File: src/rtl/char_power.sv
// Character power-state controller: tracks small/big/grow/shrink/invulnerable/dead
// and decodes hitbox height, flashing, physics freeze and score/bounce pulses.
module char_power #(
  parameter int unsigned GROW_FRAMES   = 24,
  parameter int unsigned INVULN_FRAMES = 120
) (
  input  logic       sys_clk,
  input  logic       RST,
  input  logic       frame_tick,
  input  logic       touch_g_ms,
  input  logic       touch_enemy,
  input  logic       stomp,
  output logic       char_big,
  output logic [9:0] char_h,
  output logic       grow_anim,
  output logic       flash,
  output logic       freeze,
  output logic       dead,
  output logic       bounce,
  output logic       score_add
);

  localparam logic [2:0] SMALL  = 3'd0;
  localparam logic [2:0] GROW   = 3'd1;
  localparam logic [2:0] BIG    = 3'd2;
  localparam logic [2:0] SHRINK = 3'd3;
  localparam logic [2:0] INVULN = 3'd4;
  localparam logic [2:0] DEAD   = 3'd5;

  localparam logic [7:0] GROW_CNT   = 8'(GROW_FRAMES);
  localparam logic [7:0] INVULN_CNT = 8'(INVULN_FRAMES);
  localparam logic [9:0] H_SMALL    = 10'd12;
  localparam logic [9:0] H_BIG      = 10'd24;

  logic [2:0] state, state_nx;
  logic [7:0] cnt, cnt_nx;
  logic       bounce_nx, score_nx;
  logic       hit, tick_end;

  // stomp masks side contact in the same cycle
  assign hit      = touch_enemy && !stomp;
  assign tick_end = frame_tick && (cnt == 8'd1);

  always_comb begin
    state_nx  = state;
    cnt_nx    = cnt;
    bounce_nx = 1'b0;
    score_nx  = 1'b0;
    case (state)
      SMALL: begin
        if (hit) begin
          state_nx = DEAD;
        end else if (touch_g_ms) begin
          state_nx = GROW;
          cnt_nx   = GROW_CNT;
          score_nx = 1'b1;
        end else if (stomp) begin
          bounce_nx = 1'b1;
        end
      end
      GROW, SHRINK: begin
        if (tick_end) begin
          if (state == GROW) begin
            state_nx = BIG;
          end else begin
            state_nx = INVULN;
            cnt_nx   = INVULN_CNT;
          end
        end else if (frame_tick) begin
          cnt_nx = cnt - 8'd1;
        end
      end
      BIG: begin
        bounce_nx = stomp;
        if (hit) begin
          state_nx = SHRINK;
          cnt_nx   = GROW_CNT;
        end else if (touch_g_ms) begin
          score_nx = 1'b1;
        end
      end
      INVULN: begin
        bounce_nx = stomp;
        if (touch_g_ms) begin
          state_nx = GROW;
          cnt_nx   = GROW_CNT;
          score_nx = 1'b1;
        end else if (tick_end) begin
          state_nx = SMALL;
        end else if (frame_tick) begin
          cnt_nx = cnt - 8'd1;
        end
      end
      DEAD: begin
        state_nx = DEAD;
      end
      default: begin
        state_nx = SMALL;
      end
    endcase
  end

  always_ff @(posedge sys_clk) begin
    if (RST) begin
      state     <= SMALL;
      cnt       <= '0;
      bounce    <= 1'b0;
      score_add <= 1'b0;
    end else begin
      state     <= state_nx;
      cnt       <= cnt_nx;
      bounce    <= bounce_nx;
      score_add <= score_nx;
    end
  end

  always_comb begin
    char_big  = 1'b0;
    char_h    = H_SMALL;
    grow_anim = 1'b0;
    flash     = 1'b1;
    freeze    = 1'b0;
    dead      = 1'b0;
    case (state)
      GROW: begin
        char_big  = 1'b1;
        char_h    = cnt[2] ? H_BIG : H_SMALL;
        grow_anim = 1'b1;
        freeze    = 1'b1;
      end
      BIG: begin
        char_big = 1'b1;
        char_h   = H_BIG;
      end
      SHRINK: begin
        char_h    = cnt[2] ? H_BIG : H_SMALL;
        grow_anim = 1'b1;
        freeze    = 1'b1;
      end
      INVULN: begin
        flash = cnt[1];
      end
      DEAD: begin
        freeze = 1'b1;
        dead   = 1'b1;
      end
      default: begin
      end
    endcase
  end

endmodule

File: config.mk
export PLATFORM = asap7
export DESIGN_NAME = char_power
export DESIGN_NICKNAME = d
export VERILOG_FILES = /design/src/rtl/char_power.sv
export SDC_FILE = /design/constraint.sdc
export NUM_CORES = 1
export LEC_CHECK = 0
export ABC_AREA = 1
export BUFFER_PORTS_ARGS = -buffer_cell BUFx2_ASAP7_75t_R
export CORE_MARGIN = 1.5
export CORE_UTILIZATION = 29
export CORNER = TC
export DETAILED_ROUTE_END_ITERATION = 12
export PLACE_DENSITY = 0.47
export SKIP_LAST_GASP = 1
export SYNTH_ARGS = -nofsm -noshare
export SYNTH_HDL_FRONTEND = slang
export SYNTH_SLANG_ARGS = --single-unit
File: constraint.sdc
# times in ps, capacitances in fF
create_clock -name sys_clk -period 450 [get_ports sys_clk]
set_clock_uncertainty 5 [all_clocks]
set_input_delay 90 -clock sys_clk [delete_from_list [all_inputs] [get_ports sys_clk]]
set_output_delay 90 -clock sys_clk [all_outputs]
set_load 2 [all_outputs]
File: asap7_excerpts/config.mk
# Some lines of asap7/config.mk
# A value set with ?= is a default, which the design's own settings replace.
export DONT_USE_CELLS          = *x1p*_ASAP7* *xp*_ASAP7*
export DONT_USE_CELLS          += SDF* ICG*
export IO_PLACER_H             ?= M4
export IO_PLACER_V             ?= M5
export PLACE_DENSITY ?= 0.60
export MIN_ROUTING_LAYER       ?= M2
export MIN_CLK_ROUTING_LAYER   ?= M4
export MAX_ROUTING_LAYER       ?= M7
File: asap7_excerpts/tech.lef
# Some lines of asap7/lef/asap7_tech_1x_201209.lef
LAYER M1
  TYPE ROUTING ;
  DIRECTION VERTICAL ;
  PITCH 0.036 ;
  WIDTH 0.018 ;
END M1
LAYER M2
  TYPE ROUTING ;
  DIRECTION HORIZONTAL ;
  WIDTH 0.018 ;
  PITCH 0.045 0.036 ;
END M2
LAYER M3
  TYPE ROUTING ;
  DIRECTION VERTICAL ;
  PITCH 0.036 ;
  WIDTH 0.018 ;
END M3
LAYER M4
  TYPE ROUTING ;
  DIRECTION HORIZONTAL ;
  PITCH 0.048 ;
  WIDTH 0.024 ;
END M4
LAYER M5
  TYPE ROUTING ;
  DIRECTION VERTICAL ;
  PITCH 0.048 ;
  WIDTH 0.024 ;
END M5
LAYER M6
  TYPE ROUTING ;
  DIRECTION HORIZONTAL ;
  PITCH 0.064 ;
  WIDTH 0.032 ;
END M6
LAYER M7
  TYPE ROUTING ;
  DIRECTION VERTICAL ;
  PITCH 0.064 ;
  WIDTH 0.032 ;
  TYPE ROUTING ;
  DIRECTION VERTICAL ;
END M7
# Some lines of asap7/lef/asap7sc7p5t_28_R_1x_220121a.lef
SITE asap7sc7p5t
  CLASS CORE ;
  SIZE 0.054 BY 0.270 ;
END asap7sc7p5t
File: asap7_excerpts/setRC.tcl
# Some lines of asap7/setRC.tcl
# Resistance in kohm and capacitance in fF, per um of wire. Final timing uses extracted values instead.
set_layer_rc -layer M2 -resistance 4.62311E-02 -capacitance 1.84542E-01
set_layer_rc -layer M3 -resistance 3.63251E-02 -capacitance 1.53955E-01
set_layer_rc -layer M4 -resistance 2.03083E-02 -capacitance 1.89434E-01
set_layer_rc -layer M5 -resistance 1.93005E-02 -capacitance 1.71593E-01
set_layer_rc -layer M6 -resistance 1.18619E-02 -capacitance 1.76146E-01
set_layer_rc -layer M7 -resistance 1.25311E-02 -capacitance 1.47030E-01
set_wire_rc -signal -resistance 3.23151E-02 -capacitance 1.73323E-01
set_wire_rc -clock -resistance 5.13971E-02 -capacitance 1.44549E-01
File: asap7_excerpts/cells.lib
/* Parts of the Liberty data used for synthesis and timing (excerpt, values as in the source).
   Cells: for some kinds of gate, the type with the most total area after synthesis (run 1). It also
   covers part of the worst setup path after synthesis (run 1). Some of that path's arcs have their
   delay table, with only the index points near the path's slews and loads. The other tables are
   samples, cut to their first index points. Units and nominal conditions, the same in each file,
   are given once. Everything else is left out. */
/* asap7/lib/NLDM/asap7sc7p5t_AO_RVT_TT_nldm_211120.lib.gz */
library (asap7sc7p5t_AO_RVT_TT_nldm_211120) {
  delay_model : table_lookup;
  capacitive_load_unit (1,ff);
  leakage_power_unit : "1pW";
  time_unit : "1ps";
  voltage_unit : "1V";
  nom_temperature : 25;
  nom_voltage : 0.7;
  operating_conditions (PVT_0P7V_25C) {
    process : 1;
    temperature : 25;
    voltage : 0.7;
  }
  lu_table_template (delay_template_7x7_x1) {
    variable_1 : input_net_transition;
    variable_2 : total_output_net_capacitance;
  }
  cell (AO21x1_ASAP7_75t_R) {
    area : 0.08748;
    pin (Y) {
      direction : output;
      function : "(A1 * A2) + (B)";
      timing () {
        related_pin : "A2";
        timing_sense : positive_unate;
        timing_type : combinational;
        cell_rise (delay_template_7x7_x1) {
          index_1 ("40, 80, 160");
          index_2 ("1.44, 2.88");
          values ( \
            "28.6033, 34.7902", \
            "34.2057, 40.339", \
            "41.5957, 47.7751" \
          );
        }
      }
    }
    pin (A1) {
      direction : input;
      capacitance : 0.556025;
    }
    pin (A2) {
      direction : input;
      capacitance : 0.57002;
    }
    pin (B) {
      direction : input;
      capacitance : 0.570737;
    }
  }
}
/* asap7/lib/NLDM/asap7sc7p5t_INVBUF_RVT_TT_nldm_220122.lib.gz */
library (asap7sc7p5t_INVBUF_RVT_TT_nldm_211120) {
  lu_table_template (delay_template_7x7_x1) {
    variable_1 : input_net_transition;
    variable_2 : total_output_net_capacitance;
  }
  cell (INVx1_ASAP7_75t_R) {
    area : 0.04374;
    pin (Y) {
      direction : output;
      function : "!A";
      timing () {
        related_pin : "A";
        timing_sense : negative_unate;
        timing_type : combinational;
        cell_fall (delay_template_7x7_x1) {
          index_1 ("10, 20, 40, 80");
          index_2 ("0.72, 1.44, 2.88");
          values ( \
            "7.71302, 10.1596, 14.8368", \
            "10.1061, 13.3743, 18.4017", \
            "13.269, 17.8226, 24.5832", \
            "17.3575, 23.7179, 33.1966" \
          );
        }
      }
    }
    pin (A) {
      direction : input;
      capacitance : 0.619928;
    }
  }
  cell (INVx5_ASAP7_75t_R) {
    area : 0.10206;
    pin (Y) {
      direction : output;
      function : "!A";
      timing () {
        related_pin : "A";
        timing_sense : negative_unate;
        timing_type : combinational;
        cell_fall (delay_template_7x7_x1) {
          index_1 ("40, 80");
          index_2 ("2.88, 5.76");
          values ( \
            "11.7272, 15.7942", \
            "15.1485, 20.7386" \
          );
        }
      }
    }
    pin (A) {
      direction : input;
      capacitance : 2.90749;
    }
  }
}
/* asap7/lib/NLDM/asap7sc7p5t_OA_RVT_TT_nldm_211120.lib.gz */
library (asap7sc7p5t_OA_RVT_TT_nldm_211120) {
  cell (OAI21x1_ASAP7_75t_R) {
    area : 0.11664;
    leakage_power () {
      value : 140.085;
    }
    pin (Y) {
      direction : output;
      function : "(!A1 * !A2) + (!B)";
    }
    pin (A1) {
      direction : input;
      capacitance : 1.1124;
    }
    pin (A2) {
      direction : input;
      capacitance : 0.952497;
    }
    pin (B) {
      direction : input;
      capacitance : 1.25069;
    }
  }
}
/* asap7/lib/NLDM/asap7sc7p5t_SEQ_RVT_TT_nldm_220123.lib */
library (asap7sc7p5t_SEQ_RVT_TT_nldm_220123) {
  lu_table_template (delay_template_7x7) {
    variable_1 : input_net_transition;
    variable_2 : total_output_net_capacitance;
  }
  power_lut_template (passive_power_template_7x1) {
    variable_1 : input_transition_time;
  }
  cell (DFFHQNx1_ASAP7_75t_R) {
    area : 0.2916;
    leakage_power () {
      value : 229.737;
    }
    pin (QN) {
      direction : output;
      function : "IQN";
      timing () {
        related_pin : "CLK";
        timing_sense : non_unate;
        timing_type : rising_edge;
        cell_rise (delay_template_7x7) {
          index_1 ("5, 10");
          index_2 ("2.88, 5.76, 11.52");
          values ( \
            "59.6949, 73.0025, 96.6372", \
            "61.4278, 74.7336, 98.3684" \
          );
        }
      }
    }
    pin (CLK) {
      direction : input;
      capacitance : 0.474736;
      internal_power () {
        when : "(!D * !QN)";
        fall_power (passive_power_template_7x1) {
          index_1 ("5, 10, 20");
          values ( \
            "0.573837, 0.570405, 0.564506" \
          );
        }
      }
    }
    pin (D) {
      direction : input;
      capacitance : 0.558822;
    }
    ff (IQN,IQNN) {
      clocked_on : "CLK";
      next_state : "!D";
    }
  }
}
/* asap7/lib/NLDM/asap7sc7p5t_SIMPLE_RVT_TT_nldm_211120.lib.gz */
library (asap7sc7p5t_SIMPLE_RVT_TT_nldm_211120) {
  lu_table_template (delay_template_7x7_x1) {
    variable_1 : input_net_transition;
    variable_2 : total_output_net_capacitance;
  }
  cell (NAND2x1_ASAP7_75t_R) {
    area : 0.08748;
    leakage_power () {
      value : 91.2355;
    }
    pin (Y) {
      direction : output;
      function : "(!A) + (!B)";
    }
    pin (A) {
      direction : input;
      capacitance : 0.990183;
    }
    pin (B) {
      direction : input;
      capacitance : 0.990331;
    }
  }
  cell (NOR2x2_ASAP7_75t_R) {
    area : 0.1458;
    pin (Y) {
      direction : output;
      function : "(!A * !B)";
      timing () {
        related_pin : "B";
        timing_sense : negative_unate;
        timing_type : combinational;
        cell_rise (delay_template_7x7_x1) {
          index_1 ("20, 40");
          index_2 ("5.76, 11.52, 23.04");
          values ( \
            "21.7877, 33.1574, 55.6265", \
            "27.949, 39.6375, 62.1807" \
          );
        }
      }
    }
    pin (A) {
      direction : input;
      capacitance : 1.93079;
    }
    pin (B) {
      direction : input;
      capacitance : 2.05083;
    }
  }
}
* Cells and area after synthesis (run 1), for the excerpt's cell types
** Cells by type
- DFFHQNx1 :: number 13, total area 3.791 um2
- NAND2x1 :: number 25, total area 2.187 um2
- OAI21x1 :: number 14, total area 1.633 um2
- INVx1 :: number 24, total area 1.050 um2
- NOR2x2 :: number 6, total area 0.875 um2
- AO21x1 :: number 6, total area 0.525 um2
- INVx5 :: number 1, total area 0.102 um2
- other types (22) :: number 70, total area 7.771 um2
- total :: number 159, total area 17.933 um2

* Worst setup path after synthesis (run 1), arc by arc
Ideal clock, no wire load.
** Start of the path
- Kind :: flip-flop to output port
- Launch clock arrival :: 0.0 ps
** Arcs
- DFFHQNx1 :: timing arc CLK to QN, edge in and out rise to rise, slew at the input 0.0 ps, fanout 4, output load 6.60 fF, arc delay 74.7 ps, arrival at the output 74.7 ps
- INVx5 :: timing arc A to Y, edge in and out rise to fall, slew at the input 67.7 ps, fanout 4, output load 4.98 fF, arc delay 17.8 ps, arrival at the output 92.5 ps
- NOR2x2 :: timing arc B to Y, edge in and out fall to rise, slew at the input 20.5 ps, fanout 8, output load 9.77 fF, arc delay 29.9 ps, arrival at the output 122.4 ps
- AO21x1 :: timing arc A2 to Y, edge in and out rise to rise, slew at the input 47.4 ps, fanout 2, output load 2.62 fF, arc delay 34.7 ps, arrival at the output 157.1 ps
- INVx1 :: timing arc A to Y, edge in and out rise to fall, slew at the input 27.6 ps, fanout 1, output load 2.00 fF, arc delay 17.3 ps, arrival at the output 174.4 ps
** End of the path
- Arrival :: 174.4 ps
- Data required time :: 355.0 ps
- Path slack :: 180.6 ps

==> PnR_summary.wiki, run 1 <==
{| class="wikitable"
! Metric !! Value
|-
| Most common cell after layout, fill and taps aside || NAND2x1
|-
| Source-to-sink clock delay at the later pin of the worst-skew pair || between 40 and 50 ps
|-
| Part of the total power dissipated in combinational logic || 0.666
|-
| Startpoint class of the critical path || register
|-
| Total clock buffers created by CTS || 3
|-
| Internal power || 0.1341 mW
|-
| Number of detailed-routing iterations run before antenna repair || 2
|-
| End-of-flow core utilization || 0.3333
|-
| Clock tree from TritonCTS || done
|-
| Antenna diodes || 0
|-
| Share of synthesized cell area in and, or, nand and nor gates || 0.3626
|-
| Detail Route M3 WL || about 150 um
|-
| Number of nets in the finished design || around 180
|-
| Category of the critical setup timing path || reg2out
|-
| Global-route usage over all layers || 0.03622
|-
| Total power per unit cell area || 13950 nW/um2
|-
| Final worst-path cycle share || 0.7833
|-
| Setup TNS after final layout || 0 ps
|-
| Via count || 1196
|-
| Max_cap viols || 0
|-
| Post-detailed-placement half-perimeter wirelength || about 270 um
|-
| Unrepaired setup endpoints after global routing || false
|-
| Arrival time worst endpoint || approximately 260 ps
|-
| Total Routed Length || about 330 um
|-
| Number of port buffers || 14
|-
| Final weighted congestion in routability-driven placement || 0.5223
|-
| Die Area || approximately 120 um2
|-
| Main combinational cell family by area after synthesis || simple AND/OR/NAND/NOR gates
|-
| Starting utilization of the core area || 0.3029
|-
| Master cell of the clock root buffer || BUFx2
|-
| Leak Pwr || roughly 15 nW
|-
| Grt total ovfl || 0
|-
| Slew margin rel. || 0.7143
|-
| Worst hold slack after final layout || 67.37 ps
|-
| Width of the chip || roughly 11 um
|-
| Layout fillers || roughly 300
|-
| I/O pin count || 23
|-
| Net switching share of the total power || 0.5128
|-
| Setup crit end kind || output pin
|-
| Area growth syn-to-layout || 10.00%
|-
| Minimum setup slack among reg-to-reg paths || 169 ps
|-
| Max-slew violation count || 0
|-
| Share of layout cells above drive strength 1 || 0.2781
|-
| M4 routed WL || between 20 and 25 um
|-
| Maximum clock frequency || 2837 MHz
|-
| Number of gates resized after cts || 0
|-
| Core Box Area || between 50 and 60 um2
|-
| Antenna viol nets, final || 0
|-
| Via-per-instance ratio || ~5.3
|-
| Area of the mapped netlist || between 15 and 20 um2
|-
| CTS clock-pin slew for the worst setup and hold paths || about 27 ps
|-
| Synthesized area per cell || between 0.1 and 0.15 um2
|-
| Per-cell routed wire length || 1.476 um
|-
| Class of the tightest hold or removal check || in2reg
|-
| Number of distinct library cells after synthesis || 29
|-
| Number of cells in the design after placement || approximately 220
|-
| Run status || complete, no violations
|-
| Vias in the first global route || between 1000 and 1500
|-
| DRC violations left || 0
|-
| Number of clock sinks || 13
|-
| Share of synthesized cell area in full adder, half adder and majority cells || 0
|-
| Row Count || 28
|-
| Top fanout value on the critical path || 8
|-
| Post-synthesis sequential area ratio || 0.2114
|-
| Final worst path period need || 352.5 ps
|-
| Most used cells in the layout excluding fill and tap cells || 25 x NAND2x1, 24 x INVx1, 18 x BUFx2
|-
| Fraction of synthesized cell area in xor and xnor cells || 0.04472
|-
| Count of endpoints failing hold in the final timing report || 0
|-
| Clock H-tree levels || 1
|-
| Violation count after the first detailed-routing iteration || 37
|-
| Non-filler instance count after layout || about 230
|-
| Share of the synthesized area in compound gates (AO/OA/AOI/OAI) || 0.2211
|-
| Count of mapped cells out of synthesis || 159
|-
| Register share of total power || 0.257
|-
| Slew at the pin with the worst max-slew slack || 91.43 ps
|-
| First-pass GRT wire length || approximately 550 um
|-
| Number of buffers on the longest clock path || 2
|-
| Worst voltage drop across the vdd grid || ~2.4 mV
|-
| Yosys warnings || 1
|-
| NetSw || roughly 0.14 mW
|-
| Synthesized flop and latch total || 13
|-
| Largest net degree at the start of global routing || 10
|-
| Die Height || 10.86 um
|-
| Clock Power Share || 0.077
|-
| Setup-failing EPs final || 0
|-
| CP Data Required Time || 355 ps
|-
| Post-CTS Repair Setup Buffers || 0
|-
| WL M2 || between 150 and 200 um
|-
| Hold buffer count at cts || 0
|}
==> state kept, by name (all words and copies together) (netlist names) <==
| register | count |
|---|---|
| bounce | 1 |
| score_add | 1 |
| cnt | 8 |
| state | 3 |
==> layout make-up <==
| type | instances | area (um2) | share of cell area |
|---|---|---|---|
| clock buffers | 4 | 0.2916 | 0.01478 |
| inverters | 28 | 1.371 | 0.06948 |
| multi-input cells | 102 | 11.27 | 0.5713 |
| flip-flops and latches | 13 | 3.791 | 0.1922 |
| well taps | 56 | 1.633 | 0.08278 |
| tie cells | 8 | 0.3499 | 0.01774 |
| repair buffers | 14 | 1.021 | 0.05174 |
==> through the flow <==
stage / setup slack [ps] / total power, mW / area, um2
CTS: 96.17 / 0.2773 / 19.73
global route: 83.38 / 0.2880 / 19.73
global placement: 148.3 / 0.2558 / 19.44
finish: 97.53 / 0.2752 / 19.73
detailed placement: 149.0 / 0.2563 / 19.44
floorplan: 180.6 / 0.2431 / 18.20
==> per-layer routing <==
layer,vias up,share of wire,track usage
M7,-,0,0
M6,0,0,0
M5,0,0.018,0.008239
M4,9,0.063,0.01695
M3,54,0.46,0.06707
M2,641,0.46,0.08365
M1,492,-,-
==> worst max-delay path, stage by stage, from the launching register on <==
cell      delay (ps)
DFFHQNx1          88
NAND3x1           54
INVx1             29
NAND2x1           16
BUFx2             25
==> kinds of logic (layout without fill, tap and decap cells) <==
logic type	count (synthesis)	after routing
AND/OR/NAND/NOR	62	62
other	2	8
buffers and inverters	42	46
XOR/XNOR	5	5
AO/OA/AOI/OAI	35	35
flip-flops	13	13
==> Yosys cell counts <==
cell type   n  area, um2
OAI21x1    14      1.633
AOI22x1     1     0.1458
INVx3       1    0.07290
INVx1      24      1.050
NOR3x1      1     0.1604
AO221x2     1     0.1604
NAND2x1    25      2.187
INVx5       1     0.1021
BUFx2      11     0.8019
XNOR2x2     1     0.1604
TIEHIx1     1    0.04374
NAND2x2     4     0.5832
TIELOx1     1    0.04374
OA21x2      1     0.1021
AND3x1      2     0.1750
OA211x2     2     0.2333
NOR2x2      6     0.8748
AO21x1      6     0.5249
AOI21x1    10      1.166
INVx4       1    0.08748
BUFx12f     2     0.5249
BUFx3       1    0.08748
DFFHQNx1   13      3.791
NOR2x1     13      1.137
AND2x2      5     0.4374
INVx2       1    0.05832
NAND3x1     5     0.8019
XOR2x2      4     0.6415
AND2x4      1     0.1458
==> power by group through the flow <==
stage	registers [mW]	clock network (mW)	logic (mW)
6_report	0.0707	0.0212	0.183
5_1_grt	0.0717	0.0229	0.193
4_1_cts	0.0706	0.0220	0.185
3_5_place_dp	0.0721	0	0.184
3_3_place_gp	0.0721	0	0.184
2_1_floorplan	0.0654	0	0.178
==> worst paths after layout <==
path                            cells past startpoint                   from                  end
worst min register to register                      3    cnt[6]$_SDFFE_PP0P_  cnt[6]$_SDFFE_PP0P_
worst min-delay path                                2                    RST  cnt[6]$_SDFFE_PP0P_
worst max-delay path                                4  state[1]$_SDFFE_PP0P_                flash
worst max register to register                      8  state[1]$_SDFFE_PP0P_  cnt[5]$_SDFFE_PP0P_
Note: power is estimated with default switching activity, not from simulation.
==> inputs of run 2 (changes only) <==
--- a/config.mk
+++ b/config.mk
@@ -5,13 +5,13 @@
 export SDC_FILE = /design/constraint.sdc
 export NUM_CORES = 1
 export LEC_CHECK = 0
-export ABC_AREA = 1
+export ABC_AREA = 0
 export BUFFER_PORTS_ARGS = -buffer_cell BUFx2_ASAP7_75t_R
 export CORE_MARGIN = 1.5
 export CORE_UTILIZATION = 29
 export CORNER = TC
 export DETAILED_ROUTE_END_ITERATION = 12
-export PLACE_DENSITY = 0.47
+export PLACE_DENSITY = 0.5
 export SKIP_LAST_GASP = 1
 export SYNTH_ARGS = -nofsm -noshare
 export SYNTH_HDL_FRONTEND = slang
==> constraint.sdc (replaced) <==
# times in ps, capacitances in fF
create_clock -name sys_clk -period 305 [get_ports sys_clk]
set_clock_uncertainty 5 [all_clocks]
set_input_delay 61 -clock sys_clk [delete_from_list [all_inputs] [get_ports sys_clk]]
set_output_delay 61 -clock sys_clk [all_outputs]
set_load 2 [all_outputs]
==> run 2 against run 1 <==
Via count rose by 1.4%; register-to-register slack got worse by 140 ps; core utilization is 2.8 points higher; count of clock-buffer cells in the layout unchanged; hold slack worse by 38 ps; wire length up 2.4%; largest cell class unchanged; first-iteration DRC count fell by 19%; design area shrank 6.9%.
==> PnR_summary.wiki, run 2 <==
{| class="wikitable"
! Metric !! Value
|-
| Leak Pwr || approximately 14 nW
|-
| Detail Route M3 WL || roughly 160 um
|-
| Violation count after the first detailed-routing iteration || 30
|-
| Ys async rst share || 0
|-
| Antenna viol nets, final || 0
|-
| Startpoint class of the critical path || register
|-
| I/O pin count || 23
|-
| Registers with the most flip-flops || cnt: 8 flops, state: 3 flops
|-
| Per-cell routed wire length || around 1.7 um
|-
| Synthesized area per cell || 0.1193 um2
|-
| Arrival time worst endpoint || 229 ps
|-
| Global-route usage over all layers || 0.03963
|-
| Number of detailed-routing iterations run before antenna repair || 4
|-
| Area growth syn-to-layout || 19.23%
|-
| First-pass GRT wire length || 548 um
|-
| CP Data Required Time || 239 ps
|-
| Most used cells in the layout excluding fill and tap cells || 18 x BUFx2, 15 x INVx1, 13 x DFFHQNx1
|-
| Number of port buffers || 14
|-
| Worst setup margin || approximately 10 ps
|-
| Post-synthesis sequential area ratio || 0.2462
|-
| Area of the mapped netlist || roughly 15 um2
|-
| CTS clock-pin slew for the worst setup and hold paths || roughly 28 ps
|-
| Number of nets in the finished design || roughly 160
|-
| Minimum setup slack after placement || between 20 and 30 ps
|-
| Most common cell in the synthesized netlist || INVx1
|-
| Total clock buffers created by CTS || 3
|-
| Most common cell after layout, fill and taps aside || BUFx2
|-
| Yosys warnings || 1
|-
| Via-per-instance ratio || approximately 6.0
|-
| Area occupied by multi-input gates || 9.608 um2
|-
| Final worst-path cycle share || 0.9658
|-
| Row Count || 26
|-
| Layout fillers || about 270
|-
| Buffers & Inverters on Critical Path || 3
|-
| Count of endpoints failing hold in the final timing report || 0
|-
| Class of the tightest hold or removal check || in2reg
|-
| Cells along the critical path || BUFx3 -> NAND2x1 -> OA211x2 -> INVx1 -> BUFx2
|-
| M4 routed WL || around 26 um
|-
| Clock tree from TritonCTS || done
|-
| Number of cells in the design after placement || between 150 and 200
|-
| Slew margin rel. || 0.8257
|-
| CP max stage cell || DFFHQNx1
|-
| Largest register FFs || 8
|-
| Most frequent cells after synthesis || 15 x INVx1, 13 x BUFx2, 13 x DFFHQNx1
|-
| Setup-failing EPs final || 0
|-
| Synth top area share || 0.2462
|-
| Clock H-tree levels || 1
|-
| Largest stage delay, worst path || roughly 68 ps
|-
| Final worst path period need || around 290 ps
|-
| Starting utilization of the core area || 0.3031
|-
| Width of the chip || approximately 10 um
|-
| Top fanout value on the critical path || 5
|-
| Number of gates resized after cts || 0
|-
| Run status || complete, no violations
|-
| Master cell of the clock root buffer || BUFx2
|-
| Category of the critical setup timing path || reg2out
|-
| Share of layout cells above drive strength 1 || 0.3933
|-
| Max-slew violation count || 0
|-
| Via count || 1213
|-
| Area used by sequential logic in the layout || around 3.8 um2
|-
| Max_cap viols || 0
|-
| Largest net degree at the start of global routing || 8
|-
| Synthesized flop and latch total || 13
|-
| Non-filler instance count after layout || about 200
|-
| CP delay by family, top || flip-flops
|-
| Number of clock sinks || 13
|-
| Die Height || between 10 and 15 um
|-
| Worst voltage drop across the vdd grid || 2.814 mV
|-
| Number of buffers on the longest clock path || 2
|-
| Post-detailed-placement half-perimeter wirelength || ~280 um
|-
| Final weighted congestion in routability-driven placement || between 0.4 and 0.5
|-
| Unrepaired setup endpoints after global routing || false
|-
| Slew at the pin with the worst max-slew slack || between 50 and 60 ps
|-
| Vias in the first global route || 1136
|-
| Antenna diodes || 0
|-
| Cell type with the largest total area after synthesis || DFFHQNx1
|-
| Cells taking the most area after synthesis || DFFHQNx1 25%, NAND2x1 6.3%, BUFx2 6.2%
|-
| Die Area || approximately 110 um2
|-
| Total power per unit cell area || 22520 nW/um2
|-
| WL M2 || around 130 um
|-
| Setup TNS after final layout || 0 ps
|-
| Worst hold slack after final layout || 29.26 ps
|-
| Ys flop type || DFFHQNx1
|-
| Maximum clock frequency || 3395 MHz
|-
| Biggest register || cnt
|-
| Setup crit end kind || output pin
|-
| Count of mapped cells out of synthesis || about 130
|-
| Total Routed Length || 340 um
|-
| Source-to-sink clock delay at the later pin of the worst-skew pair || ~43 ps
|-
| Grt total ovfl || 0
|-
| Number of distinct library cells after synthesis || 33
|-
| DRC violations left || 0
|-
| Core Box Area || ~51 um2
|}
## run 2: cell type report
| type | instances | area share |
|---|---|---|
| multi-input combinational | 83 | 0.5234 |
| sequential | 13 | 0.2065 |
| inverter | 16 | 0.03971 |
| tap | 52 | 0.08261 |
| timing repair buffer | 26 | 0.1128 |
| tie | 8 | 0.01906 |
| clock buffer | 4 | 0.01589 |
## run 2: cells by family after synthesis
logic type | after synthesis | synth area share
compound gates | 34 | 0.3040
xor+xnor | 1 | 0.01042
buf+inv | 31 | 0.1241
flops | 13 | 0.2462
other cells | 2 | 0.005682
simple gates | 48 | 0.3097
## run 2: through the flow
step	utilization	power [mW]	instance area, um2
final	0.3614	0.4133	18.36
after detailed placement	0.3539	0.3800	17.98
after global placement	0.3539	0.3806	17.98
after CTS	0.3614	0.4139	18.36
after global routing	0.3614	0.4287	18.36
after floorplan	-	0.3252	15.66
## run 2: worst paths after layout
| path | from | end | slack, ps | cells after the start |
|---|---|---|---|---|
| worst max-delay path | state[1]$_SDFFE_PP0P_ | char_h[2] | 10 | 5 |
| worst min register to register | cnt[4]$_SDFFE_PP0P_ | cnt[4]$_SDFFE_PP0P_ | 63 | 1 |
| worst max register to register | cnt[3]$_SDFFE_PP0P_ | cnt[7]$_SDFFE_PP0P_ | 27 | 5 |
| worst min-delay path | RST | state[2]$_SDFFE_PP0P_ | 29 | 2 |
## run 2: metal layers
metal / part of all wire / global-route usage / vias to the layer above
M7: 0 / 0 / -
M5: 0.050 / 0.02038 / 0
M1: - / - / 482
M4: 0.076 / 0.01042 / 16
M2: 0.39 / 0.08567 / 648
M6: 0 / 0 / 0
M3: 0.48 / 0.07626 / 67
## run 2: worst reg2reg max path: stages (launching register included)
cell,delay [ps]
DFFHQNx1,68
AND5x2,48
AND5x2,43
OA211x2,39
OA31x2,37
AND3x2,30
## run 2: repair_timing
item,CTS,global route
hold buffers,0,0
endpoints found under the setup margin,1,0
setup buffers,1,0
## run 2: power breakdown
part	switching [mW]	internal, mW	leakage, nW
clock network	0.0187	0.0134	0.273
logic	0.147	0.138	11.0
registers	0.0171	0.0796	2.91
total	0.182	0.231	14.2
